## config.mk

```make
export PLATFORM = asap7
export DESIGN_NAME = execute_logic_arbiter_flat
export DESIGN_NICKNAME = d
export VERILOG_FILES = /design/src/rtl/execute_logic_arbiter_pkg.sv /design/src/rtl/execute_logic_arbiter_if.sv /design/src/rtl/execute_logic_arbiter_alu.sv /design/src/rtl/execute_logic_arbiter.sv /design/src/flat_wrapper.sv
export SDC_FILE = /design/constraint.sdc
export NUM_CORES = 1
export LEC_CHECK = 0
export BUFFER_PORTS_ARGS = -buffer_cell BUFx2_ASAP7_75t_R
export CAP_MARGIN = 20
export CORE_MARGIN = 2
export CORE_UTILIZATION = 30
export CORNER = BC
export DETAILED_ROUTE_END_ITERATION = 6
export GPL_TIMING_DRIVEN = 1
export RECOVER_POWER = 100
export SYNTH_ARGS = -nofsm -noshare
export SYNTH_HDL_FRONTEND = slang
export SYNTH_HIERARCHICAL = 1
export SYNTH_MINIMUM_KEEP_SIZE = 0
export SYNTH_SLANG_ARGS = --single-unit
```

## constraint.sdc

```tcl
# times in ps, capacitances in fF
create_clock -name clk -period 470 [get_ports clk]
set_input_delay 23.5 -clock clk [delete_from_list [all_inputs] [get_ports clk]]
set_output_delay 23.5 -clock clk [all_outputs]
set_load 1 [all_outputs]
```

## src/rtl/execute_logic_arbiter_pkg.sv

```systemverilog
// execute_logic_arbiter_pkg: shared instruction widths, logic opcodes and arbiter state type
package execute_logic_arbiter_pkg;
  localparam int LEN_OPECODE = 6;
  localparam int LEN_REG     = 32;
  localparam int LEN_IMM     = 16;
  localparam int LEN_IMM_EX  = 32;
  localparam int LEN_TAG     = 4;
  localparam logic [LEN_OPECODE-1:0] OPECODE_AND  = 6'h10;
  localparam logic [LEN_OPECODE-1:0] OPECODE_OR   = 6'h11;
  localparam logic [LEN_OPECODE-1:0] OPECODE_NOT  = 6'h12;
  localparam logic [LEN_OPECODE-1:0] OPECODE_XOR  = 6'h13;
  localparam logic [LEN_OPECODE-1:0] OPECODE_SETL = 6'h14;
  localparam logic [LEN_OPECODE-1:0] OPECODE_SETH = 6'h15;
  typedef enum logic {EMPTY, FULL} state_t;
endpackage

```

## src/rtl/execute_logic_arbiter_if.sv

```systemverilog
// execute_logic_arbiter_if: two-requester request bus plus single result bus
interface execute_logic_arbiter_if;
  import execute_logic_arbiter_pkg::*;
  logic [1:0]               req_valid;
  logic [1:0]               req_ready;
  logic [2*LEN_OPECODE-1:0] req_opecode;
  logic [2*LEN_REG-1:0]     req_data_rd;
  logic [2*LEN_REG-1:0]     req_data_rs;
  logic [2*LEN_IMM_EX-1:0]  req_imm_ex;
  logic [2*LEN_TAG-1:0]     req_tag;
  logic                     res_valid;
  logic                     res_ready;
  logic [LEN_REG-1:0]       res_data;
  logic                     res_src;
  logic [LEN_TAG-1:0]       res_tag;
  logic                     res_err;
  modport slave (
    input  req_valid, req_opecode, req_data_rd, req_data_rs, req_imm_ex, req_tag, res_ready,
    output req_ready, res_valid, res_data, res_src, res_tag, res_err
  );
  modport master (
    output req_valid, req_opecode, req_data_rd, req_data_rs, req_imm_ex, req_tag, res_ready,
    input  req_ready, res_valid, res_data, res_src, res_tag, res_err
  );
endinterface

```

## src/rtl/execute_logic_arbiter_alu.sv

```systemverilog
// execute_logic_arbiter_alu: combinational logic unit with illegal-opcode flag
module execute_logic_arbiter_alu
  import execute_logic_arbiter_pkg::*;
(
  input  logic [LEN_OPECODE-1:0] opecode,
  input  logic [LEN_REG-1:0]     data_rd,
  input  logic [LEN_REG-1:0]     data_rs,
  input  logic [LEN_IMM_EX-1:0]  imm_ex,
  output logic [LEN_REG-1:0]     data,
  output logic                   err
);
  always_comb begin
    data = '0;
    err  = 1'b0;
    case (opecode)
      OPECODE_AND:  data = data_rd & data_rs;
      OPECODE_OR:   data = data_rd | data_rs;
      OPECODE_NOT:  data = ~data_rs;
      OPECODE_XOR:  data = data_rd ^ data_rs;
      OPECODE_SETL: data = {data_rs[LEN_REG-1:LEN_IMM], imm_ex[LEN_IMM-1:0]};
      OPECODE_SETH: data = {imm_ex[LEN_IMM-1:0], data_rs[LEN_REG-LEN_IMM-1:0]};
      default:      err  = 1'b1;
    endcase
  end
endmodule

```

## src/rtl/execute_logic_arbiter.sv

```systemverilog
// execute_logic_arbiter: round-robin share of one logic unit between two requesters, one result register
// Optional accept/stall counters enabled by defining EXECUTE_LOGIC_ARB_STATS_EN.
module execute_logic_arbiter
  import execute_logic_arbiter_pkg::*;
(
  input  logic clk,
  input  logic rst,
  input  logic flush,
  execute_logic_arbiter_if.slave bus
`ifdef EXECUTE_LOGIC_ARB_STATS_EN
  ,
  output logic [31:0] stat_grant0,
  output logic [31:0] stat_grant1,
  output logic [31:0] stat_stall
`endif
);
  state_t state, state_nx;
  logic last_grant, can_accept, accept, sel;
  logic [1:0] grant;
  logic [LEN_OPECODE-1:0] opc;
  logic [LEN_REG-1:0] rd, rs, alu_data;
  logic [LEN_IMM_EX-1:0] imm;
  logic [LEN_TAG-1:0] tag;
  logic alu_err;
  assign bus.res_valid = state == FULL;
  always_comb begin
    can_accept    = !bus.res_valid | bus.res_ready;
    grant         = &bus.req_valid ? (last_grant ? 2'b01 : 2'b10) : bus.req_valid;
    bus.req_ready = (can_accept & !flush) ? grant : 2'b00;
    accept        = |(bus.req_valid & bus.req_ready);
    sel           = grant[1];
    opc = sel ? bus.req_opecode[2*LEN_OPECODE-1:LEN_OPECODE] : bus.req_opecode[LEN_OPECODE-1:0];
    rd  = sel ? bus.req_data_rd[2*LEN_REG-1:LEN_REG] : bus.req_data_rd[LEN_REG-1:0];
    rs  = sel ? bus.req_data_rs[2*LEN_REG-1:LEN_REG] : bus.req_data_rs[LEN_REG-1:0];
    imm = sel ? bus.req_imm_ex[2*LEN_IMM_EX-1:LEN_IMM_EX] : bus.req_imm_ex[LEN_IMM_EX-1:0];
    tag = sel ? bus.req_tag[2*LEN_TAG-1:LEN_TAG] : bus.req_tag[LEN_TAG-1:0];
    // flush beats everything; otherwise a drain empties only when nothing replaces it
    state_nx = flush ? EMPTY : accept ? FULL : bus.res_ready ? EMPTY : state;
  end
  execute_logic_arbiter_alu u_alu (
    .opecode(opc),
    .data_rd(rd),
    .data_rs(rs),
    .imm_ex (imm),
    .data   (alu_data),
    .err    (alu_err)
  );
  always_ff @(posedge clk or posedge rst)
    if (rst) state <= EMPTY;
    else state <= state_nx;
  always_ff @(posedge clk or posedge rst) begin
    if (rst) begin
      last_grant   <= 1'b1;
      bus.res_data <= '0;
      bus.res_src  <= 1'b0;
      bus.res_tag  <= '0;
      bus.res_err  <= 1'b0;
    end else if (accept) begin
      last_grant   <= sel;
      bus.res_data <= alu_data;
      bus.res_src  <= sel;
      bus.res_tag  <= tag;
      bus.res_err  <= alu_err;
    end
  end
`ifdef EXECUTE_LOGIC_ARB_STATS_EN
  always_ff @(posedge clk or posedge rst) begin
    if (rst) begin
      stat_grant0 <= '0;
      stat_grant1 <= '0;
      stat_stall  <= '0;
    end else begin
      if (accept & !sel) stat_grant0 <= stat_grant0 + 32'd1;
      if (accept & sel) stat_grant1 <= stat_grant1 + 32'd1;
      if (|bus.req_valid & !accept) stat_stall <= stat_stall + 32'd1;
    end
  end
`endif
endmodule

```

## src/flat_wrapper.sv

```systemverilog
// flat-port wrapper written by rule: the top's interface ports become plain ports
module execute_logic_arbiter_flat import execute_logic_arbiter_pkg::*;
  (clk, rst, flush, bus_req_valid, bus_req_opecode, bus_req_data_rd, bus_req_data_rs, bus_req_imm_ex, bus_req_tag, bus_res_ready, bus_req_ready, bus_res_valid, bus_res_data, bus_res_src, bus_res_tag, bus_res_err);
  execute_logic_arbiter_if bus_i ();
  input  logic clk;
  input  logic rst;
  input  logic flush;
  input wire logic [$bits(bus_i.req_valid)-1:0] bus_req_valid;
  input wire logic [$bits(bus_i.req_opecode)-1:0] bus_req_opecode;
  input wire logic [$bits(bus_i.req_data_rd)-1:0] bus_req_data_rd;
  input wire logic [$bits(bus_i.req_data_rs)-1:0] bus_req_data_rs;
  input wire logic [$bits(bus_i.req_imm_ex)-1:0] bus_req_imm_ex;
  input wire logic [$bits(bus_i.req_tag)-1:0] bus_req_tag;
  input wire logic [$bits(bus_i.res_ready)-1:0] bus_res_ready;
  output wire logic [$bits(bus_i.req_ready)-1:0] bus_req_ready;
  output wire logic [$bits(bus_i.res_valid)-1:0] bus_res_valid;
  output wire logic [$bits(bus_i.res_data)-1:0] bus_res_data;
  output wire logic [$bits(bus_i.res_src)-1:0] bus_res_src;
  output wire logic [$bits(bus_i.res_tag)-1:0] bus_res_tag;
  output wire logic [$bits(bus_i.res_err)-1:0] bus_res_err;
  assign bus_i.req_valid = bus_req_valid;
  assign bus_i.req_opecode = bus_req_opecode;
  assign bus_i.req_data_rd = bus_req_data_rd;
  assign bus_i.req_data_rs = bus_req_data_rs;
  assign bus_i.req_imm_ex = bus_req_imm_ex;
  assign bus_i.req_tag = bus_req_tag;
  assign bus_i.res_ready = bus_res_ready;
  assign bus_req_ready = bus_i.req_ready;
  assign bus_res_valid = bus_i.res_valid;
  assign bus_res_data = bus_i.res_data;
  assign bus_res_src = bus_i.res_src;
  assign bus_res_tag = bus_i.res_tag;
  assign bus_res_err = bus_i.res_err;
  execute_logic_arbiter u_core (.clk(clk), .rst(rst), .flush(flush), .bus(bus_i));
endmodule
```

==> reports/metrics.csv, run 1 <==
metric,value,unit
Finished Cell Area,88.6,sq um
Ys Warns,34,
drt total wl,2.43,mm
worst clock skew,2.52,ps
Initial DRC Count,262,
post-CTS setup repair buffer count,0,
via/cell ratio,6.86,
CTS tree,done,
Slew @ Worst Pin,210,ps
Final GP Congestion,0.552,
CP max-delay cell,AND5x1,
DR pass1 iterations,4,
Layout area overhead,24.3,%
"Net count, final",1086,
Die Footprint,377,sq um
Synth Instances,640,
setup violators final,0,
Final Hold Vio Count,0,
Final Cycle Share,88.8,%
port bufs,226,
Overflow after GRT,0,
CTS Root Buffer Type,BUFx4,
global-route wire length before repair,3.50,mm
Max Root-Sink Buffers,2,
Vias,6725,
Leak Pwr,55.1,nW
clk sinks,40,
"Clk Latency, worst-skew pair",42,ps
Max-slew headroom,34.3,%
WP data arrival,446,ps
"slowest stage delay, CP",89,ps
critical path launch point type,flop,
status,"finished, final reports clean",
core area,232,sq um
min-delay worst type,in -> reg,
CP required,499,ps
ANT cells,0,
Syn Area/Cell,0.111,sq um
critical-path cell list,INVx1 -> AO21x1 -> BUFx2 -> AND2x2 -> AO21x1 -> AND5x1 -> AO21x1 -> AO221x1 -> AO21x2 -> OR2x4 -> OA21x2,
total power,0.571,mW
WHS,2.26,ps
post-route antenna net violation count,0,
Fill cells,1277,
DR WL/cell,2.48,microns
Final Core Density,38.2,%
Final min period,417,ps
Reg area,15.2,sq um
Crit path top cell by count,AO21x1,
RSZ-0062 raised after global routing,no,
CP Class,reg -> reg,
CTS H-tree lvls,2,
Setup Slack @ Placement,83.2,ps
setup TNS,0,ps
share of layout cells above drive strength 1,55.8,%
PD cells,6440,nW/um^2
chip height,19.4,microns
Max Slew Vio Count,0,
vias in the first global route,5907,
Netlist Area Pre-Place,71.3,sq um
CP endpoint kind,flop,
Post-Layout Cell Count,981,
clock transition at the registers of the reported paths,18,ps
io pins,259,
largest net degree at the start of global routing,59,
Cells after DPL,972,
Placed Area,87.7,sq um
HPWL Detailed,1.97,mm
DRC viols,0,
CP Max Fanout,32,
CTS buffer count,5,
die width,19.4,microns
Max VDD drop,1730,uV
area taken by multi-input logic gates,46.7,sq um
Starting Density,30.7,%
Max Cap Violations,0,
final worst slack,52.7,ps
Fmax,2.40,GHz
Rows,56,
Total GRT Usage,7.34,%
[flip-flops by register name, summed over array words and instances, names as in the netlist]
register,cells
u_core/bus.res_data,32
u_core/bus.res_tag,4
u_core/bus.res_err,1
u_core/bus.res_src,1
u_core/bus.res_valid,1
u_core/last_grant,1
[placed cells by master (no fill, tap or decap), drive strengths merged, types with 8 or more instances in the layout]
master       n
OA21        37
AO221       28
TIEHI       40
AO32        30
AND2        93
BUF        245
AND3        29
OR2         35
OR3          9
OA211       26
OAI21        8
NOR2        30
DFFASRHQN   40
AO21       134
INV         76
[power by group]
part	switching [mW]	internal, mW	total [mW]
Sequential	0.00766	0.138	0.146
Combinational	0.161	0.175	0.336
Clock	0.0432	0.0457	0.0889
Total	0.212	0.358	0.571
[worst paths after layout]
path,startpoint,to,slack (ps),depth (start not counted)
setup / recovery,u_core/last_grant,u_core/bus.res_data[18],53,11
hold / removal,bus_res_ready,u_core/bus.res_valid,2,3
setup reg to reg,u_core/last_grant,u_core/bus.res_data[18],53,11
hold reg to reg,u_core/bus.res_src,u_core/bus.res_src,40,1
max in group asynchronous,rst,u_core/last_grant,361,3
min in group asynchronous,rst,u_core/bus.res_data[27],9,2
[layout make-up]
type	count	share of cell area [%]
clock buffers	7	0.971
clock inverters	1	0.0823
inverters	75	3.80
multi-input cells	468	52.7
flip-flops and latches	40	17.1
well taps	112	3.69
tie cells	40	1.97
repair buffers	238	19.7
[worst max-delay path: cells and delay by family (launching register included)]
kind                   cells  cell delay, ps
buffers and inverters      2              56
flip-flops                 1              51
AND/OR/NAND/NOR            3             129
AO/OA/AOI/OAI              6             144
[metal layers]
metal  up-vias  track usage (%)  routed length (microns)
M2        3405             15.6                      891
M7           -                0                        0
M3         492             12.1                      976
M5           2             4.96                      264
M4         161             3.92                      295
M6           0                0                        0
M1        2665                -                        -
[what timing repair did]
item / CTS / global route
hold endpoints to repair: 1 / 0
gates resized for setup: 0 / 0
hold buffers: 1 / 0
No activity file was read; power rests on OpenSTA's default activity.
==> run 2: changes to the inputs <==
--- a/config.mk
+++ b/config.mk
@@ -12,6 +12,7 @@
 export CORNER = BC
 export DETAILED_ROUTE_END_ITERATION = 6
 export GPL_TIMING_DRIVEN = 1
+export PLACE_DENSITY = 0.57
 export RECOVER_POWER = 100
 export SYNTH_ARGS = -nofsm -noshare
 export SYNTH_HDL_FRONTEND = slang
==> run 2 against run 1 <==
Effect of this change:
- final area down 0.20%
- critical endpoint is now u_core/bus.res_data[22]
- sequential power about the same
- first-iteration DRC count down 12%
- critical path type unchanged
==> reports/metrics.csv, run 2 (synthesis results as in run 1) <==
metric,value,unit,change
status,"finished, final reports clean",,
io pins,259,,unchanged
Max VDD drop,2130,uV,+23%
global-route wire length before repair,3.55,mm,+1.5%
CP Class,reg -> reg,,
CP endpoint kind,flop,,
CP Max Fanout,35,,+9.4%
total power,0.569,mW,-0.23%
drt total wl,2.44,mm,+0.45%
post-route antenna net violation count,0,,unchanged
CTS tree,done,,
via/cell ratio,6.94,,+1.2%
"most common cell after layout, fill and taps aside",BUFx2,,
setup TNS,0,ps,unchanged
CTS Root Buffer Type,BUFx4,,
Biggest register,u_core/bus.res_data,,
min-delay worst type,in -> reg,,
RSZ-0062 raised after global routing,no,,
HPWL Detailed,1.96,mm,-0.57%
Slew @ Worst Pin,205,ps,-5.77 ps
Max Cap Violations,0,,unchanged
"Clk Latency, worst-skew pair",41,ps,about the same
share of layout cells above drive strength 1,55.7,%,-0.10 points
WL M3,1.01,mm,+3.7%
Overflow after GRT,0,,unchanged
CP required,499,ps,about the same
chip height,19.4,microns,unchanged
R2R Setup Slk,47,ps,-6 ps
setup violators final,0,,unchanged
Final GP Congestion,0.547,,-0.96%
Max Root-Sink Buffers,2,,unchanged
Total GRT Usage,7.40,%,+0.051 points
critical path launch point type,flop,,
port bufs,226,,unchanged
Max-slew headroom,36.1,%,+1.8 points
CTS H-tree lvls,2,,unchanged
Final min period,423,ps,+5.87 ps
CTS buffer count,5,,unchanged
max reg flops,32,,unchanged
Fmax,2.36,GHz,-1.4%
WP data arrival,452,ps,+6 ps
WHS,3.57,ps,+1.31 ps
clk sinks,40,,unchanged
Initial DRC Count,230,,-12%
"Net count, final",1084,,-0.18%
worst clock skew,1.83,ps,-0.681 ps
most frequent cells in the layout,"230 x BUFx2, 92 x AND2x2, 92 x AO21x1",,
ANT cells,0,,unchanged
Starting Density,30.7,%,unchanged
Max Slew Vio Count,0,,unchanged
largest net degree at the start of global routing,77,,+31%
PD cells,6440,nW/um^2,about the same
Layout area overhead,24.1,%,
Resized cells post-CTS,0,,unchanged
Die Footprint,377,sq um,unchanged
core area,232,sq um,unchanged
routed length on M2,913,microns,+2.5%
DR pass1 iterations,4,,unchanged
DRC viols,0,,unchanged
clock transition at the registers of the reported paths,17,ps,about the same
die width,19.4,microns,unchanged
top flop regs,"u_core/bus.res_data x32, u_core/bus.res_tag x4",,
Final Hold Vio Count,0,,unchanged
vias in the first global route,6065,,+2.7%
Vias,6794,,+1.0%
Final Cycle Share,90.0,%,+1.2 points
Rows,56,,unchanged
M4 wire length,274,microns,-7.1%
DR WL/cell,2.49,microns,+0.66%
Leak Pwr,55.0,nW,-0.24%
[run 2: cell types whose count changed in the layout (fill, tap and decap cells not counted), sizes merged]
cell  delta
BUF      -2
[run 2: layer usage]
metal	track usage [%]	share of wire, %	up-vias
M1	-	-	2661
M2	15.7	37	3479
M3	13.0	41	507
M4	3.40	11	147
M5	4.49	9.8	0
M6	0	0	0
M7	0	0	-
[run 2: critical path, stage by stage, from the launching register on]
cell and delay [ps]:
DFFASRHQNx1 50, INVx1 12, AO21x2 43, AND2x2 31
AO21x1 19, BUFx2 49, INVx4 31, AND2x4 26
AND3x1 48, AO32x1 29, AO21x2 14, OR2x4 19
OA21x2 16
[run 2: report_power, final]
part | internal, mW | switching (mW)
combinational | 0.174 | 0.161
clock | 0.0457 | 0.0427
sequential | 0.138 | 0.00767
total | 0.358 | 0.211
[run 2: area by class of cell]
type	instances	area (sq um)
clock inverter	1	0.0729
fill	1309	143
timing repair buffer	236	17.3
sequential	40	15.2
clock buffer	7	0.860
tie	40	1.75
inverter	75	3.37
multi-input combinational	468	46.7
tap	112	3.27
[run 2: path summary, 6_finish.rpt]
path | from | endpoint | depth (start not counted)
max | u_core/last_grant | u_core/bus.res_data[22] | 12
min | bus_res_ready | u_core/bus.res_valid | 3
max reg2reg | u_core/last_grant | u_core/bus.res_data[22] | 12
min reg2reg | u_core/bus.res_src | u_core/bus.res_src | 1
max in group asynchronous | rst | u_core/last_grant | 3
min in group asynchronous | rst | u_core/bus.res_data[28] | 3
[run 2: repair_timing]
| action | 4_1_cts | 5_1_grt |
|---|---|---|
| setup buffers | 0 | 0 |
| endpoints found under the hold margin | 0 | 1 |
| hold buffers | 0 | 1 |
[run 2: metrics by stage]
step	setup slack, ps	util [%]	std cells	area [sq um]
4_1_cts	74.0	38.1	978	88.4
2_1_floorplan	154	-	679	73.0
5_1_grt	31.1	38.1	979	88.4
3_3_place_gp	77.4	37.7	970	87.5
6_report	46.9	38.1	979	88.4
3_5_place_dp	76.3	37.7	970	87.5
==> run 3: changes to the inputs <==
--- a/config.mk
+++ b/config.mk
@@ -5,7 +5,7 @@
 export SDC_FILE = /design/constraint.sdc
 export NUM_CORES = 1
 export LEC_CHECK = 0
-export BUFFER_PORTS_ARGS = -buffer_cell BUFx2_ASAP7_75t_R
+export BUFFER_PORTS_ARGS = -buffer_cell BUFx4_ASAP7_75t_R
 export CAP_MARGIN = 20
 export CORE_MARGIN = 2
 export CORE_UTILIZATION = 30
==> constraint.sdc (replaced) <==
# times in ps, capacitances in fF
create_clock -name clk -period 480 [get_ports clk]
set_input_delay 24 -clock clk [delete_from_list [all_inputs] [get_ports clk]]
set_output_delay 24 -clock clk [all_outputs]
set_load 1 [all_outputs]
==> run 3 against run 2 <==
Effect of this change:
- register-to-register slack worse by 6 ps
- final area up 7.1%
- setup slack worse by 5.7 ps
- routed wire length up 3.0%
- count of clock-buffer cells in the layout up 1
- via count down 1.2%
- non-clock buffer count down 2
- fmax down 3.6%
- first-iteration DRC count down 29%
- clock power down 11%
- worst hold slack worse by 0.48 ps
- largest power group unchanged
- highest routed layer unchanged
==> reports/metrics.csv, run 3 (synthesis results as in run 1) <==
metric,value,unit,change
status,"finished, final reports clean",,
R2R depth,12,,unchanged
core area,232,sq um,unchanged
Vias,6710,,-1.2%
Max Slew Vio Count,0,,unchanged
WL M3,1.04,mm,+2.6%
CTS Root Buffer Type,BUFx4,,
Max VDD drop,1730,uV,-19%
port bufs,226,,unchanged
combinational power share,62.1,%,+3.2 points
most frequent cells in the layout,"231 x BUFx4, 92 x AND2x2, 92 x AO21x1",,
chip height,19.4,microns,unchanged
Initial DRC Count,163,,-29%
internal power,0.380,mW,+6.1%
Final Cycle Share,91.4,%,+1.4 points
"Clk Latency, worst-skew pair",42,ps,about the same
via/cell ratio,6.87,,-1.0%
Starting Density,30.7,%,unchanged
Final Core Density,40.9,%,+2.7 points
Fmax,2.28,GHz,-3.6%
CP endpoint kind,flop,,
"Net count, final",1082,,-0.18%
setup TNS,0,ps,unchanged
switching power,0.205,mW,-2.8%
die width,19.4,microns,unchanged
ANT cells,0,,unchanged
Final GP Congestion,0.554,,+1.2%
Rows,56,,unchanged
HPWL Detailed,1.99,mm,+1.8%
post-route antenna net violation count,0,,unchanged
share of layout cells above drive strength 1,55.6,%,-0.10 points
Max-slew headroom,37.1,%,+1.1 points
global-route wire length before repair,3.63,mm,+2.2%
Switching Share,35.0,%,-2.0 points
Max Root-Sink Buffers,2,,unchanged
CP required,509,ps,+10 ps
RSZ-0062 raised after global routing,no,,
R2R Setup Slk,41,ps,-6 ps
CTS H-tree lvls,2,,unchanged
DRC viols,0,,unchanged
Critical R2R Capture,u_core/bus.res_data[22],,
Final min period,439,ps,+15.7 ps
reg-to-reg startpoint,u_core/last_grant,,
Total GRT Usage,7.58,%,+0.19 points
Leak Pwr,62.0,nW,+13%
clock transition at the registers of the reported paths,17,ps,about the same
setup violators final,0,,unchanged
Die Footprint,377,sq um,unchanged
total power,0.585,mW,+2.8%
Biggest register,u_core/bus.res_data,,
Post-Layout Cell Count,977,,-0.20%
CP Max Fanout,31,,-11%
worst clock skew,2.19,ps,+0.351 ps
Clock Power Share,13.5,%,-2.0 points
Fill cells,1266,,-3.3%
post-CTS setup repair buffer count,0,,unchanged
WP data arrival,467,ps,+15 ps
routed length on M2,940,microns,+3.0%
DR WL/cell,2.57,microns,+3.2%
drt total wl,2.51,mm,+3.0%
PD cells,6180,nW/um^2,-4.0%
CTS tree,done,,
Slew @ Worst Pin,201,ps,-3.36 ps
max reg flops,32,,unchanged
Overflow after GRT,0,,unchanged
Resized cells post-CTS,0,,unchanged
vias in the first global route,6028,,-0.61%
CTS buffer count,5,,unchanged
Post-CTS Hold Fix Bufs,0,,unchanged
critical path launch point type,flop,,
Max Cap Violations,0,,unchanged
M4 wire length,290,microns,+5.8%
Final Hold Vio Count,0,,unchanged
io pins,259,,unchanged
Cells after DPL,969,,-0.10%
Seq pwr share,24.4,%,-1.2 points
min-delay worst type,in -> async,,
clk sinks,40,,unchanged
largest net degree at the start of global routing,77,,unchanged
DR pass1 iterations,4,,unchanged
"most common cell after layout, fill and taps aside",BUFx4,,
Layout area overhead,32.9,%,
top flop regs,"u_core/bus.res_data x32, u_core/bus.res_tag x4",,
CP Class,reg -> reg,,
[run 3: cell count changes in the layout (fill, tap and decap cells not counted), sizes merged]
| cell | change |
|---|---|
| BUF | -1 |
| INV | -1 |
[run 3: routing by layer]
metal / share of wire (%) / global-route usage, %
M7: 0 / 0
M2: 37 / 16.4
M5: 9.6 / 4.66
M3: 41 / 12.9
M6: 0 / 0
M4: 12 / 3.67
[run 3: critical path: stages (launching register included)]
cell	delay, ps
DFFASRHQNx1	50
INVx1	13
AO21x2	37
AND2x2	30
AO21x1	51
INVx1	52
AND4x1	30
BUFx2	36
AND3x1	37
OR3x1	18
AO21x2	16
OR2x4	19
OA21x2	16
[run 3: area by class of cell]
cell class	count	area, sq um	area share, %
clock buffer	8	0.831	0.877
multi-input combinational	468	46.7	49.3
sequential	40	15.2	16.0
inverter	75	3.34	3.52
tie	40	1.75	1.85
timing repair buffer	234	23.7	25.0
tap	112	3.27	3.45
[run 3: worst max path at each step]
stage                      startpoint                 endpoint  slack, ps  cells past startpoint
global placement    u_core/last_grant  u_core/bus.res_data[18]         76                     10
global route        u_core/last_grant  u_core/bus.res_data[22]         30                     12
finish              u_core/last_grant  u_core/bus.res_data[22]         41                     12
CTS                 u_core/last_grant  u_core/bus.res_data[18]         72                     10
detailed placement  u_core/last_grant  u_core/bus.res_data[18]         75                     10
floorplan           u_core/last_grant  u_core/bus.res_data[11]        164                     15
[run 3: stage by stage]
| step | instance area [sq um] | worst slack, ps | hold slack [ps] |
|---|---|---|---|
| floorplan | 73.0 | 164 | 30.8 |
| global placement | 94.0 | 76.4 | 39.0 |
| detailed placement | 94.0 | 75.0 | 38.9 |
| CTS | 94.8 | 71.5 | 3.19 |
| global route | 94.7 | 30.5 | 2.56 |
| finish | 94.7 | 41.2 | 3.10 |
[run 3: power by group through the flow]
stage               registers [mW]  clock network (mW)  logic [mW]
floorplan                    0.145                   0       0.259
global placement             0.145                   0       0.364
detailed placement           0.146                   0       0.366
CTS                          0.143              0.0805       0.366
global route                 0.144              0.0845       0.381
finish                       0.143              0.0791       0.363
